## config.mk

```make
export PLATFORM = asap7
export DESIGN_NAME = flag_unit_flat
export DESIGN_NICKNAME = d
export VERILOG_FILES = /design/src/rtl/flag_unit_pkg.sv /design/src/rtl/flag_unit_if.sv /design/src/rtl/flag_unit_compute.sv /design/src/rtl/flag_unit.sv /design/src/flat_wrapper.sv
export SDC_FILE = /design/constraint.sdc
export NUM_CORES = 1
export LEC_CHECK = 0
export BUFFER_PORTS_ARGS = -buffer_cell BUFx3_ASAP7_75t_R
export CAP_MARGIN = 20
export CORE_AREA = 1 1 5.1 5.3
export CORNER = BC
export CTS_CLUSTER_SIZE = 20
export DETAILED_ROUTE_END_ITERATION = 16
export DIE_AREA = 0 0 6.1 6.3
export PLACE_DENSITY = 0.67
export SLEW_MARGIN = 20
export SYNTH_ARGS = -nofsm -noshare
export SYNTH_HDL_FRONTEND = slang
export SYNTH_SLANG_ARGS = --single-unit
```

## constraint.sdc

```tcl
# times in ps, capacitances in fF
create_clock -name clk -period 250 [get_ports clk]
set_clock_uncertainty 15 [all_clocks]
set_input_delay 25 -clock clk [delete_from_list [all_inputs] [get_ports clk]]
set_output_delay 25 -clock clk [all_outputs]
set_load 2 [all_outputs]
```

## src/rtl/flag_unit_pkg.sv

```systemverilog
// Shared definitions for the branch-flag producer: opcodes, flag indices,
// unconditional condition code and FSM state type.
package flag_unit_pkg;

  localparam logic [3:0] OP_ADD    = 4'h0;
  localparam logic [3:0] OP_SUB    = 4'h1;
  localparam logic [3:0] OP_XOR    = 4'h2;
  localparam logic [3:0] OP_RED    = 4'h3;
  localparam logic [3:0] OP_SLL    = 4'h4;
  localparam logic [3:0] OP_SRA    = 4'h5;
  localparam logic [3:0] OP_ROR    = 4'h6;
  localparam logic [3:0] OP_PADDSB = 4'h7;
  localparam logic [3:0] OP_LW     = 4'h8;
  localparam logic [3:0] OP_SW     = 4'h9;
  localparam logic [3:0] OP_LLB    = 4'hA;
  localparam logic [3:0] OP_LHB    = 4'hB;
  localparam logic [3:0] OP_B      = 4'hC;
  localparam logic [3:0] OP_BR     = 4'hD;
  localparam logic [3:0] OP_PCS    = 4'hE;
  localparam logic [3:0] OP_HLT    = 4'hF;

  localparam int FLAG_V = 2;
  localparam int FLAG_N = 1;
  localparam int FLAG_Z = 0;

  localparam logic [2:0] COND_UNCOND = 3'b111;

  typedef enum logic {
    RUN  = 1'b0,
    HALT = 1'b1
  } flag_state_t;

  // Per-flag write mask {V,N,Z} for an opcode.
  function automatic logic [2:0] flag_wr_mask(input logic [3:0] op);
    logic [2:0] mask;
    mask = 3'b000;
    unique case (op)
      OP_ADD, OP_SUB:                 mask = 3'b111;
      OP_XOR, OP_SLL, OP_SRA, OP_ROR: mask = 3'b001;
      default:                        mask = 3'b000;
    endcase
    return mask;
  endfunction

endpackage

```

## src/rtl/flag_unit_if.sv

```systemverilog
// EX/decode to flag-unit bundle. The pipeline side uses the master modport,
// the flag unit uses the slave modport.
interface flag_unit_if #(
  parameter int WIDTH = 16
);
  logic             ex_valid;
  logic             ex_flush;
  logic             pipe_stall;
  logic [3:0]       ex_opcode;
  logic [WIDTH-1:0] ex_result;
  logic             ex_ovfl;
  logic [1:0]       dec_branch;
  logic [2:0]       dec_cond;
  logic [2:0]       F;
  logic [2:0]       F_dec;
  logic             stall_req;
  logic             halted;

  modport master (
    output ex_valid, ex_flush, pipe_stall, ex_opcode, ex_result, ex_ovfl,
           dec_branch, dec_cond,
    input  F, F_dec, stall_req, halted
  );

  modport slave (
    input  ex_valid, ex_flush, pipe_stall, ex_opcode, ex_result, ex_ovfl,
           dec_branch, dec_cond,
    output F, F_dec, stall_req, halted
  );
endinterface

```

## src/rtl/flag_unit_compute.sv

```systemverilog
// flag_compute: combinational {V,N,Z} values and per-flag write enables for
// one EX instruction; shared by the register write and the forward path.
module flag_compute
  import flag_unit_pkg::*;
#(
  parameter int WIDTH = 16
) (
  input  logic [3:0]       i_opcode,
  input  logic [WIDTH-1:0] i_result,
  input  logic             i_ovfl,
  output logic [2:0]       o_flags,
  output logic [2:0]       o_we
);

  // NOTE: every output of a combinational block gets a default first so no
  // path leaves it unassigned and a latch is inferred.
  always_comb begin
    o_flags         = 3'b000;
    o_flags[FLAG_Z] = ~|i_result;
    o_flags[FLAG_N] = i_result[WIDTH-1];
    o_flags[FLAG_V] = i_ovfl;
    o_we            = flag_wr_mask(i_opcode);
  end

endmodule

```

## src/rtl/flag_unit.sv

```systemverilog
// flag_unit: architectural V/N/Z register, decode-stage flag supply and
// stale-flag stall request. Build option FLAG_FWD_EN forwards EX flags to
// decode instead of stalling.
module flag_unit
  import flag_unit_pkg::*;
#(
  parameter int         WIDTH       = 16,
  parameter logic [2:0] RESET_FLAGS = 3'b000
) (
  input logic          clk,
  input logic          rst_n,
  flag_unit_if.slave   bus
);

  flag_state_t r_state;
  logic [2:0]  r_flags;
  logic        r_halted;

  logic [2:0]  w_new;
  logic [2:0]  w_we;
  logic        w_live;
  logic        w_retire;
  logic        w_wr;
  logic        w_is_branch;
  logic        w_hz;
  logic [2:0]  w_f_dec;

  flag_compute #(.WIDTH(WIDTH)) u_compute (
    .i_opcode (bus.ex_opcode),
    .i_result (bus.ex_result),
    .i_ovfl   (bus.ex_ovfl),
    .o_flags  (w_new),
    .o_we     (w_we)
  );

  // A live EX instruction exists while running; it retires only when not held.
  assign w_live   = bus.ex_valid & ~bus.ex_flush & (r_state == RUN);
  assign w_retire = w_live & ~bus.pipe_stall;
  assign w_wr     = w_retire;

  always_comb begin
    w_is_branch = 1'b0;
    unique case (bus.dec_branch)
      2'b10, 2'b11: w_is_branch = 1'b1;
      default:      w_is_branch = 1'b0;
    endcase
  end

  // Hazard ignores pipe_stall: a held writer has still not updated F.
  assign w_hz = w_is_branch & (bus.dec_cond != COND_UNCOND) & w_live & (|w_we);

  // NOTE: state registers use non-blocking assignments and an asynchronous
  // active-low reset so every output returns to reset values immediately.
  always_ff @(posedge clk or negedge rst_n) begin
    if (!rst_n) begin
      r_state  <= RUN;
      r_flags  <= RESET_FLAGS;
      r_halted <= 1'b0;
    end else begin
      unique case (r_state)
        RUN: begin
          for (int i = 0; i < 3; i++) begin
            if (w_wr && w_we[i]) r_flags[i] <= w_new[i];
          end
          if (w_retire && (bus.ex_opcode == OP_HLT)) begin
            r_state  <= HALT;
            r_halted <= 1'b1;
          end
        end
        HALT: begin
          r_state  <= HALT;
          r_halted <= 1'b1;
        end
        default: begin
          r_state  <= RUN;
          r_halted <= 1'b0;
        end
      endcase
    end
  end

`ifdef FLAG_FWD_EN
  always_comb begin
    w_f_dec = r_flags;
    for (int i = 0; i < 3; i++) begin
      if (w_hz && w_we[i]) w_f_dec[i] = w_new[i];
    end
  end
  assign bus.stall_req = 1'b0;
`else
  // Without forwarding, decode waits one cycle while the writer retires.
  assign w_f_dec       = r_flags;
  assign bus.stall_req = w_hz;
`endif

  assign bus.F      = r_flags;
  assign bus.F_dec  = w_f_dec;
  assign bus.halted = r_halted;

endmodule

```

## src/flat_wrapper.sv

```systemverilog
// flat-port wrapper written by rule: the top's interface ports become plain ports
module flag_unit_flat import flag_unit_pkg::*;
#(
  parameter int         WIDTH       = 16,
  parameter logic [2:0] RESET_FLAGS = 3'b000
)
  (clk, rst_n, bus_ex_valid, bus_ex_flush, bus_pipe_stall, bus_ex_opcode, bus_ex_result, bus_ex_ovfl, bus_dec_branch, bus_dec_cond, bus_F, bus_F_dec, bus_stall_req, bus_halted);
  flag_unit_if #(.WIDTH(WIDTH)) bus_i ();
  input logic clk;
  input logic rst_n;
  input wire logic [$bits(bus_i.ex_valid)-1:0] bus_ex_valid;
  input wire logic [$bits(bus_i.ex_flush)-1:0] bus_ex_flush;
  input wire logic [$bits(bus_i.pipe_stall)-1:0] bus_pipe_stall;
  input wire logic [$bits(bus_i.ex_opcode)-1:0] bus_ex_opcode;
  input wire logic [$bits(bus_i.ex_result)-1:0] bus_ex_result;
  input wire logic [$bits(bus_i.ex_ovfl)-1:0] bus_ex_ovfl;
  input wire logic [$bits(bus_i.dec_branch)-1:0] bus_dec_branch;
  input wire logic [$bits(bus_i.dec_cond)-1:0] bus_dec_cond;
  output wire logic [$bits(bus_i.F)-1:0] bus_F;
  output wire logic [$bits(bus_i.F_dec)-1:0] bus_F_dec;
  output wire logic [$bits(bus_i.stall_req)-1:0] bus_stall_req;
  output wire logic [$bits(bus_i.halted)-1:0] bus_halted;
  assign bus_i.ex_valid = bus_ex_valid;
  assign bus_i.ex_flush = bus_ex_flush;
  assign bus_i.pipe_stall = bus_pipe_stall;
  assign bus_i.ex_opcode = bus_ex_opcode;
  assign bus_i.ex_result = bus_ex_result;
  assign bus_i.ex_ovfl = bus_ex_ovfl;
  assign bus_i.dec_branch = bus_dec_branch;
  assign bus_i.dec_cond = bus_dec_cond;
  assign bus_F = bus_i.F;
  assign bus_F_dec = bus_i.F_dec;
  assign bus_stall_req = bus_i.stall_req;
  assign bus_halted = bus_i.halted;
  flag_unit #(.WIDTH(WIDTH), .RESET_FLAGS(RESET_FLAGS)) u_core (.clk(clk), .rst_n(rst_n), .bus(bus_i));
endmodule
```

* Word-level counts from Yosys, hierarchy flattened
Index checks and enable logic that the tools add are counted.
** Word-level totals
- Register bits :: 5
- Output and inout port bits :: 8
- Logic and storage cells :: 44
** Cells by class
- Equal/unequal tests :: 10
- Mux-type cells :: 6
- Bitwise gates (word level) :: 9
- Reduce and logical (&&, ||, !) cells :: 14
** Operator list (count)
- $reduce_or 16->1 :: 1
- $eq 4x3->1 const B :: 3
- $and 1x1->1 :: 6
- $pmux 3 s2 :: 1
- $reduce_and 2->1 :: 3
- $eq 2x2->1 const B :: 2
- $eq 4x1->1 const B :: 1
- $eq 4x2->1 const B :: 1
- $eq 4x4->1 const B :: 1
- $logic_and 1x1->1 :: 4
- $logic_not 4->1 :: 1
- $pmux 1 s2 :: 2
- $reduce_or 2->1 :: 2
- $reduce_or 4->1 :: 1
- $mux 1 :: 3
- $ne 3x3->1 const B :: 1
- $not 1->1 :: 3
- $reduce_or 3->1 :: 1
- $ne 2x2->1 const B :: 1
- $logic_not 1->1 :: 1

* Longest topological paths before layout
Gate-level depths: netlist (run 1).
- Word-level depth :: 7
- Depth in mapped cells :: 4
- Depth with buffers taken out :: 4

* By module
A second synthesis (run 1) with hierarchy kept.
** Second synthesis, totals
- Cells, all modules :: 45
- Area, all modules :: 5.190 µm²
** By module, submodules not included
- flag_unit :: times used 1, cells each 34, area an instance 4.199 µm²
- flag_compute :: times used 1, cells each 11, area an instance 0.991 µm²

* Worst setup path before layout (run 1)
Ideal clock, no wire load.
- Path kind :: reg-to-reg
- From :: register u_core.r_state
- To :: register u_core.r_flags[1], in the netlist u_core.bus.F[1]
- Library setup time :: 14.7 ps
- Data arrival time :: 120.7 ps
- Required time :: 220.3 ps
- Slack :: 99.7 ps
- Cell stages (with the launch flop) :: 5
- Buffers on the path :: 0
- Period minus slack after synthesis :: 150.3 ps
- Cells stage by stage :: DFFASRHQNx1 NAND2x1 OR4x1 NAND2x1 OA21x2
** On the way
- Word-level cells in the longest chain between the ends :: 5
** Ends and longest elaborated chain
- start, declared :: line flag_unit.sv:15 : flag_state_t r_state;
- start signal, assigned :: line flag_unit.sv:56 : r_state <= RUN;
- start signal, assigned :: line flag_unit.sv:66 : r_state <= HALT;
- start signal, assigned :: line flag_unit.sv:71 : r_state <= HALT;
- $not 1->1 (no source line) *
- $and 1x1->1 :: line flag_unit.sv:37 : assign w_live = bus.ex_valid & ~bus.ex_flush & (r_state == RUN);
- $and 1x1->1 :: line flag_unit.sv:38 : assign w_retire = w_live & ~bus.pipe_stall;
- $logic_and 1x1->1 :: line flag_unit.sv:63 : if (w_wr && w_we[i]) r_flags[i] <= w_new[i];
- $reduce_and 2->1 (no source line) *
- end signal, assigned by index :: line flag_unit.sv:63
- end, declared :: line flag_unit.sv:16 : logic [2:0] r_flags;
Mark *: on every way between the ends. The rest lies on a longest branch, timed or not.
A chain may end at the register's enable or synchronous reset.

* Worst setup path after layout (run 1)
- From :: register u_core.r_state
- To :: output port bus_stall_req
** On the way
- Word-level cells in the longest chain between the ends :: 4
** Ends and longest elaborated chain
- $not 1->1 (no source line)
- $and 1x1->1 :: line flag_unit.sv:37
- $and 1x1->1 (2 in a row) :: line flag_unit.sv:50 : assign w_hz = w_is_branch & (bus.dec_cond != COND_UNCOND) & w_live & (|w_we);
- end, declared :: line flat_wrapper.sv:21 : output wire logic [$bits(bus_i.stall_req)-1:0] bus_stall_req;
No other way between the ends.

==> flow_summary.toml, run 1 <==
[run_status]
status = "finished clean"

[setup_path]
worstSetupStartpointType = "register"
critPathSlowestCell = "DFFASRHQNx1"
critPathTopFamily = "flip-flops"
endpoint_kind = "output port"
crit_chain = "AND5x1 -> BUFx3"
worstPathRequired_ps = 210
crit_arrival_ps = 124
path_class = "reg2out"
max_stage_delay_ps = 51
cp_max_fo = 4
cp_num_buf_inv = 1

[drt]
vias = 538
drtPass1Iterations = 1
post-route-drc-count = 0
ant_nets = 0
drt-wirelength-per-cell_um = 1.181
viasPerCell = 4.638
drt_wl_total_um = 137
drt-initial-drc-count = 0

[run]
cap_violations = 0

[synth]
synth_top_area_frac = 0.3927
synth_warnings = 1
synth.area.top_cells = "DFFASRHQNx1 39%, OR4x1 11%, INVx1 6.3%, NAND2x1 5.4%, OAI21x1 4.8%"
yosysSeqAreaShare = 0.3927
yosysTopAreaCell = "DFFASRHQNx1"
ys_types = 18
syn-cell-area_sq_um = 4.826
ys_seq_elements = 5
synthCells = 39
syn_avg_cell_area_sq_um = 0.1237

[timing]
fmax_mhz = 6084
rsz0062_at_grt = "false"
maxSlewViolCount = 0
final.min_clock_period_ps = 164.4
setup_tns_ps = 0
finalSetupViolations = 0
min_period_over_period = 0.6575
worstMarginPinSlew_ps = 34.38
relSlewSlack = 0.8926
hold_viol = 0

[finish]
layout_commonest_cell = "BUFx3"
diodes = 0
fin_area_sq_um = 9.550
postLayoutCoreUtil = 0.5822
final_cell_mix = "37 x BUFx3, 9 x BUFx2, 7 x INVx1"
syn2layout_area_growth_pct = 97.88
drive_gt1_frac = 0.5930
fin_nets = 118

[power]
switchingPower_mw = 0.01894
vdd_drop_max_v = 0.001961
clockPowerShare = 0.419
sequentialPowerShare = 0.324
leakagePower_nw = 6.253
p_int_mw = 0.06113
switching_share = 0.2366
p_comb_frac = 0.257
power.density_mw_per_mm2 = 8386

[die]
pin_count = 39
start_util = 0.2942
core_area_sq_um = 16.40
die_y_um = 6.300
chipWidth_um = 6.100
rows = 15
dieArea_sq_um = 38.43

[global_route]
overflow = 0
grt_pass1_vias = 622
grt_start_max_net_pins = 6
grt.total_usage = 0.05011
grt_pass1_wl_um = 238

[place]
placed_area_sq_um = 8.894
gp_congestion = 0.4972
portBuffers = 37
hpwl_um = 128

[clock_tree]
cts_made_buffers = 3
clock_latency_ps = 26
clk_pin_slew_worst_paths_ps = 10
cts_resized = 0
cts_tree = "built"
root_buffer = "BUFx2"
htree_num_levels = 1
cts_buffer_depth = 2
cts_setup_buffers = 0
clock-sinks = 5

[min_path]
hp-class = "in2reg"
## final timing paths
check	slack (ps)	from	end	cells after the start
max	86	u_core.r_state	bus_stall_req	2
min	0.9	bus_ex_opcode[3]	u_core.r_state	3
max reg2reg	92	u_core.r_state	u_core.bus.F[2]	4
min reg2reg	24	u_core.bus.F[0]	u_core.bus.F[0]	1
max in group asynchronous	196	rst_n	u_core.bus.F[0]	4
min in group asynchronous	11	rst_n	u_core.r_state	4
## per-layer routing
layer / vias to the layer above / GRT usage / routed length, um
M6: 0 / 0 / 0
M5: 0 / 0.04026 / 16
M1: 223 / - / -
M3: 46 / 0.07974 / 54
M4: 17 / 0.06193 / 28
M7: - / 0 / 0
M2: 252 / 0.07342 / 37
## Yosys cell counts
| master | instances |
|---|---|
| OR5x1 | 1 |
| AND5x1 | 1 |
| NOR2x1 | 1 |
| NAND3x1 | 1 |
| OR3x1 | 2 |
| OA211x2 | 1 |
| BUFx2 | 3 |
| AO21x1 | 1 |
| AND2x2 | 1 |
| OA21x2 | 2 |
| OAI21x1 | 2 |
| AND3x1 | 1 |
| DFFASRHQNx1 | 5 |
| OR4x2 | 1 |
| NAND2x1 | 3 |
| OR4x1 | 5 |
| TIEHIx1 | 1 |
| INVx1 | 7 |
## area by class of cell
class / count / area (sq um)
clock buffers: 4 / 0.2916
fillers: 119 / 6.853
inverters: 7 / 0.3062
multi-input cells: 23 / 2.362
flip-flops and latches: 5 / 1.895
well taps: 30 / 0.8748
tie cells: 5 / 0.2187
repair buffers: 42 / 3.601
## stage by stage
| step | power (mW) | hold slack (ps) | instances | worst slack, ps |
|---|---|---|---|---|
| final | 0.08008 | 0.8655 | 116 | 85.64 |
| after global routing | 0.08275 | 1.369 | 116 | 81.21 |
| after CTS | 0.07966 | 0.2437 | 115 | 85.20 |
| after detailed placement | 0.04536 | 6.248 | 107 | 90.07 |
| after global placement | 0.04512 | 5.705 | 107 | 89.62 |
| after floorplan | 0.02976 | -6.904 | 43 | 99.67 |
## cells by family (layout without fill, tap and decap cells)
| logic type | count (synthesis) | count (layout) | synth area share |
|---|---|---|---|
| compound gates | 6 | 6 | 0.1329 |
| buf+inv | 10 | 53 | 0.1088 |
| flops | 5 | 5 | 0.3927 |
| other cells | 1 | 5 | 0.009063 |
| simple gates | 17 | 17 | 0.3565 |
## power groups by stage
stage               logic (mW)  registers (mW)  clock network [mW]
global placement        0.0187          0.0264                   0
global route            0.0215          0.0259              0.0354
finish                  0.0206          0.0259              0.0336
floorplan              0.00333          0.0264                   0
detailed placement      0.0189          0.0264                   0
CTS                     0.0203          0.0259              0.0335
## tightest hold or removal path, stage by stage
cell,delay [ps]
BUFx3,11
NAND3x1,10
OAI21x1,7
## timing repair
action | CTS | global route
endpoints found under the setup margin | 0 | 0
hold buffers | 4 | 1
hold endpoints to repair | 7 | 2
## flip-flops by register name (all words and copies together), names as in the netlist
signal and count:
u_core.bus.F 3, u_core.r_state 1, u_core.bus.halted 1
No activity file was read; power rests on OpenSTA's default activity.
==> inputs of run 2 (changes only) <==
--- a/config.mk
+++ b/config.mk
@@ -5,14 +5,15 @@
 export SDC_FILE = /design/constraint.sdc
 export NUM_CORES = 1
 export LEC_CHECK = 0
+export ABC_AREA = 1
 export BUFFER_PORTS_ARGS = -buffer_cell BUFx3_ASAP7_75t_R
 export CAP_MARGIN = 20
-export CORE_AREA = 1 1 5.1 5.3
+export CORE_MARGIN = 1
+export CORE_UTILIZATION = 36
 export CORNER = BC
 export CTS_CLUSTER_SIZE = 20
 export DETAILED_ROUTE_END_ITERATION = 16
-export DIE_AREA = 0 0 6.1 6.3
-export PLACE_DENSITY = 0.67
+export PLACE_DENSITY = 0.75
 export SLEW_MARGIN = 20
 export SYNTH_ARGS = -nofsm -noshare
 export SYNTH_HDL_FRONTEND = slang
==> constraint.sdc (replaced) <==
# times in ps, capacitances in fF
create_clock -name clk -period 150 [get_ports clk]
set_clock_uncertainty 15 [all_clocks]
set_input_delay 15 -clock clk [delete_from_list [all_inputs] [get_ports clk]]
set_output_delay 15 -clock clk [all_outputs]
set_load 2 [all_outputs]
==> flow_summary.toml, run 2 <==
[global_route]
grt_pass1_vias = 664
grt_pass1_wl_um = 249
overflow = 0
grt_start_max_net_pins = 6
grt.total_usage = 0.04931

[place]
portBuffers = 37
hpwl_um = 129.4
gp_congestion = 0.4643
dp_worst_setup_slack_ps = 8.009

[power]
total_power_mw = 0.1913
leakagePower_nw = 6.595
power.density_mw_per_mm2 = 16420
vdd_drop_max_v = 0.004066

[run_status]
status = "finished with violations"
violations = "setup timing"

[setup_path]
worstPathRequired_ps = 120
timing.rr.end = "u_core.bus.F[2]"
crit_arrival_ps = 128
worstSetupStartpointType = "register"
r2r_slack_ps = 1
cp_max_fo = 2
path_class = "reg2out"
endpoint_kind = "output port"
r2r_cells = 6
regToRegStartpoint = "u_core.r_state"
crit_path_end = "bus_stall_req"
startpoint = "u_core.r_state"

[synth]
synth_common_cells = "10 x NOR2x1, 7 x NAND2x1, 6 x INVx1"
synth_flop_cell = "DFFASRHQNx1"
syn_avg_cell_area_sq_um = 0.1246
synth_async_sr_flop_share = 1.000
synth_top_area_frac = 0.2870
yosysTopAreaCell = "DFFASRHQNx1"
synth.area.top_cells = "DFFASRHQNx1 29%, NOR2x1 13%, NAND2x1 9.3%, NAND2x2 8.8%, NAND3x1 7.3%"
yosysSeqAreaShare = 0.2870
ys_types = 16
syn-cell-area_sq_um = 6.605
synth_most_common_cell = "NOR2x1"
synth_warnings = 1
synthCells = 53
ys_seq_elements = 5

[clock_tree]
cts_tree = "built"
cts_buffer_depth = 2
root_buffer = "BUFx2"
cts_made_buffers = 3
htree_num_levels = 1
clk_pin_slew_worst_paths_ps = 9
clock-sinks = 5
clock_latency_ps = 26

[drt]
viasPerCell = 4.403
vias = 590
drt-wirelength-per-cell_um = 1.052
drt-initial-drc-count = 9
drt_wl_total_um = 141
ant_nets = 0
drtPass1Iterations = 2
post-route-drc-count = 0

[die]
core_area_sq_um = 17.06
chipWidth_um = 6.283
dieArea_sq_um = 39.48
die_y_um = 6.283
pin_count = 39
start_util = 0.3872
rows = 15

[timing]
whs_ps = 0.3828
hold_viol = 0
maxSlewViolCount = 0
rsz0062_at_grt = "true"
fmax_mhz = 6343
finalSetupViolations = 1
relSlewSlack = 0.9136
finalWorstSetupSlack_ps = -7.666
final.min_clock_period_ps = 157.7
min_period_over_period = 1.051
worstMarginPinSlew_ps = 27.66

[finish]
drive_gt1_frac = 0.5865
fin_nets = 136
layout_commonest_cell = "BUFx3"
syn2layout_area_growth_pct = 76.37
postLayoutCoreUtil = 0.6829
diodes = 0
final_cell_mix = "39 x BUFx3, 11 x BUFx2, 10 x NOR2x1"
largest_register_ffs = 3

[run]
cap_violations = 0

[min_path]
hp-class = "in2reg"
[run 2: logic make-up after synthesis]
group                  count (synthesis)  synth area share
buffers and inverters                 12           0.09934
other                                  1          0.006623
AO/OA/AOI/OAI                          6            0.1060
flip-flops                             5            0.2870
AND/OR/NAND/NOR                       29            0.5011
[run 2: report_power, final]
group	leakage, nW	internal, mW	switching, mW
Sequential	0.561	0.0455	0.00411
Clock	0.174	0.0349	0.0202
Combinational	5.86	0.0454	0.0412
[run 2: critical path, stage by stage (launching register included)]
cell and delay (ps):
DFFASRHQNx1 47, NAND2x2 10, NOR2x2 8, AND4x1 21, BUFx3 14
[run 2: final cells by class]
cell class | instances | area, sq um
sequential | 5 | 1.895
fill | 99 | 5.409
tap | 30 | 0.8748
inverter | 9 | 0.4374
tie | 5 | 0.2187
multi-input combinational | 35 | 4.010
clock buffer | 4 | 0.2916
timing repair buffer | 46 | 3.922
[run 2: through the flow]
step,area (sq um),std cells,setup TNS [ps]
after CTS,11.65,134,-9.520
after floorplan,6.780,57,0
after detailed placement,10.67,121,0
after global routing,11.65,134,-16.25
after global placement,10.67,121,0
final,11.65,134,-7.666
[run 2: repair_timing]
| item | 4_1_cts | 5_1_grt |
|---|---|---|
| endpoints found under the setup margin | 1 | 3 |
| gates resized for setup | 0 | 0 |
| hold buffers | 7 | 0 |
| cloned | 0 | 0 |
| hold endpoints to repair | 8 | 0 |
| pin swaps | 1 | 6 |
| setup buffers | 2 | 0 |
[run 2: metal layers]
layer  wire [um]  global-route usage  vias up
M1             -                   -      256
M2            53             0.09099      280
M3            57             0.08600       42
M4            19             0.03402       12
M5            11             0.03477        0
M6             0                   0        0
M7             0                   0        -
[run 2: how the worst min path moves through the flow]
stage | from | endpoint | slack [ps] | cells after the start
floorplan | rst_n | u_core.bus.F[0] | -17 | 0
global placement | rst_n | u_core.bus.halted | -4 | 1
detailed placement | rst_n | u_core.bus.F[2] | -4 | 1
CTS | bus_ex_opcode[2] | u_core.r_state | 0.5 | 4
global route | bus_ex_opcode[2] | u_core.r_state | 0.1 | 4
finish | bus_ex_opcode[2] | u_core.r_state | 0.4 | 4
==> inputs of run 3 (changes only) <==
--- a/config.mk
+++ b/config.mk
@@ -13,6 +13,7 @@
 export CORNER = BC
 export CTS_CLUSTER_SIZE = 20
 export DETAILED_ROUTE_END_ITERATION = 16
+export GPL_TIMING_DRIVEN = 0
 export PLACE_DENSITY = 0.75
 export SLEW_MARGIN = 20
 export SYNTH_ARGS = -nofsm -noshare
==> flow_summary.toml, run 3 (synthesized netlist as in run 2, its figures left out) <==
[drt]
drt_wl_total_um = 141
drtPass1Iterations = 1
drt-initial-drc-count = 0
drt-wirelength-per-cell_um = 1.029
ant_nets = 0
m3_length_um = 59
viasPerCell = 4.431
wl_m2_um = 48
vias = 607
post-route-drc-count = 0
wl_m4_um = 21

[finish]
nFillCells = 109
final_cell_mix = "39 x BUFx3, 14 x BUFx2, 10 x NOR2x1"
diodes = 0
postLayoutCoreUtil = 0.6957
syn2layout_area_growth_pct = 79.68
fin_nets = 139
drive_gt1_frac = 0.5981
largest_register_ffs = 3
layout_commonest_cell = "BUFx3"

[timing]
rsz0062_at_grt = "true"
final.min_clock_period_ps = 157.6
finalSetupViolations = 1
hold_viol = 0
min_period_over_period = 1.051
relSlewSlack = 0.9069
maxSlewViolCount = 0
finalWorstSetupSlack_ps = -7.648
worstMarginPinSlew_ps = 29.80
fmax_mhz = 6343

[die]
core_area_sq_um = 17.06
dieArea_sq_um = 39.48
rows = 15
start_util = 0.3872
pin_count = 39
die_y_um = 6.283
chipWidth_um = 6.283

[place]
hpwl_um = 131.9
portBuffers = 37
dp_worst_setup_slack_ps = 5.533
gp_congestion = 0.4658

[setup_path]
cp_max_fo = 2
r2r_slack_ps = 0.8
endpoint_kind = "output port"
path_class = "reg2out"
worstPathRequired_ps = 120
regToRegStartpoint = "u_core.r_state"
timing.rr.end = "u_core.bus.F[2]"
r2r_cells = 6
crit_arrival_ps = 128
startpoint = "u_core.r_state"
crit_path_end = "bus_stall_req"
worstSetupStartpointType = "register"

[clock_tree]
cts_resized = 0
htree_num_levels = 1
clk_pin_slew_worst_paths_ps = 10
clock_latency_ps = 26
clock-sinks = 5
root_buffer = "BUFx2"
cts_buffer_depth = 2
cts_made_buffers = 3
cts_tree = "built"

[run_status]
status = "finished with violations"
violations = "setup timing"

[global_route]
grt_start_max_net_pins = 6
grt_pass1_wl_um = 250
grt_pass1_vias = 664
overflow = 0
grt.total_usage = 0.04820

[min_path]
hp-class = "in2reg"

[power]
vdd_drop_max_v = 0.003853
power.density_mw_per_mm2 = 16610
leakagePower_nw = 6.756

[run]
cap_violations = 0
[run 3: area by class of cell]
| cell class | instances | area, sq um | area share |
|---|---|---|---|
| Clock buffer | 4 | 0.2916 | 0.02457 |
| Multi-Input combinational cell | 35 | 4.010 | 0.3378 |
| Buffer | 3 | 0.2187 | 0.01843 |
| Sequential cell | 5 | 1.895 | 0.1597 |
| Inverter | 9 | 0.4374 | 0.03686 |
| Tap cell | 30 | 0.8748 | 0.07371 |
| Tie cell | 5 | 0.2187 | 0.01843 |
| Timing Repair Buffer | 46 | 3.922 | 0.3305 |
[run 3: layer usage]
layer	global-route usage	part of all wire
M6	0	0
M4	0.03608	0.15
M7	0	0
M3	0.09070	0.42
M2	0.07951	0.34
M5	0.03267	0.085
[run 3: metrics by stage]
step | TNS, ps | cells | cell area, sq um | power, mW | hold WS (ps)
floorplan | 0 | 57 | 6.780 | 0.09238 | -16.90
global placement | 0 | 124 | 10.89 | 0.1352 | -4.782
detailed placement | 0 | 124 | 10.89 | 0.1361 | -4.140
CTS | -9.812 | 137 | 11.87 | 0.1980 | 0.7967
global route | -22.29 | 137 | 11.87 | 0.2044 | 1.367
finish | -7.648 | 137 | 11.87 | 0.1972 | 0.6870
[run 3: repair_timing]
item                       CTS  global route
pin swaps                    1             7
setup buffers                2             1
hold buffers                 7             0
hold endpoints to repair     8             0
setup endpoints to repair    1             3
[run 3: worst max-delay path, cell delays in order, from the launching register on]
cell and delay (ps):
DFFASRHQNx1 48, NAND2x2 11, NOR2x2 8, AND4x1 20
BUFx3 14
[run 3: worst min-delay path by stage]
| stage | startpoint | to | slack [ps] | depth (start not counted) |
|---|---|---|---|---|
| 2_1_floorplan | rst_n | u_core.bus.F[0] | -17 | 0 |
| 3_3_place_gp | rst_n | u_core.bus.F[2] | -5 | 1 |
| 3_5_place_dp | rst_n | u_core.bus.F[1] | -4 | 1 |
| 4_1_cts | bus_ex_opcode[3] | u_core.r_state | 0.8 | 4 |
| 5_1_grt | bus_ex_opcode[3] | u_core.bus.halted | 1 | 4 |
| 6_report | bus_ex_opcode[3] | u_core.bus.halted | 0.7 | 4 |
[run 3: report_power, final]
group | internal, mW | total (mW) | switching, mW
logic | 0.0485 | 0.0906 | 0.0421
registers | 0.0454 | 0.0497 | 0.00427
clock network | 0.0350 | 0.0568 | 0.0219
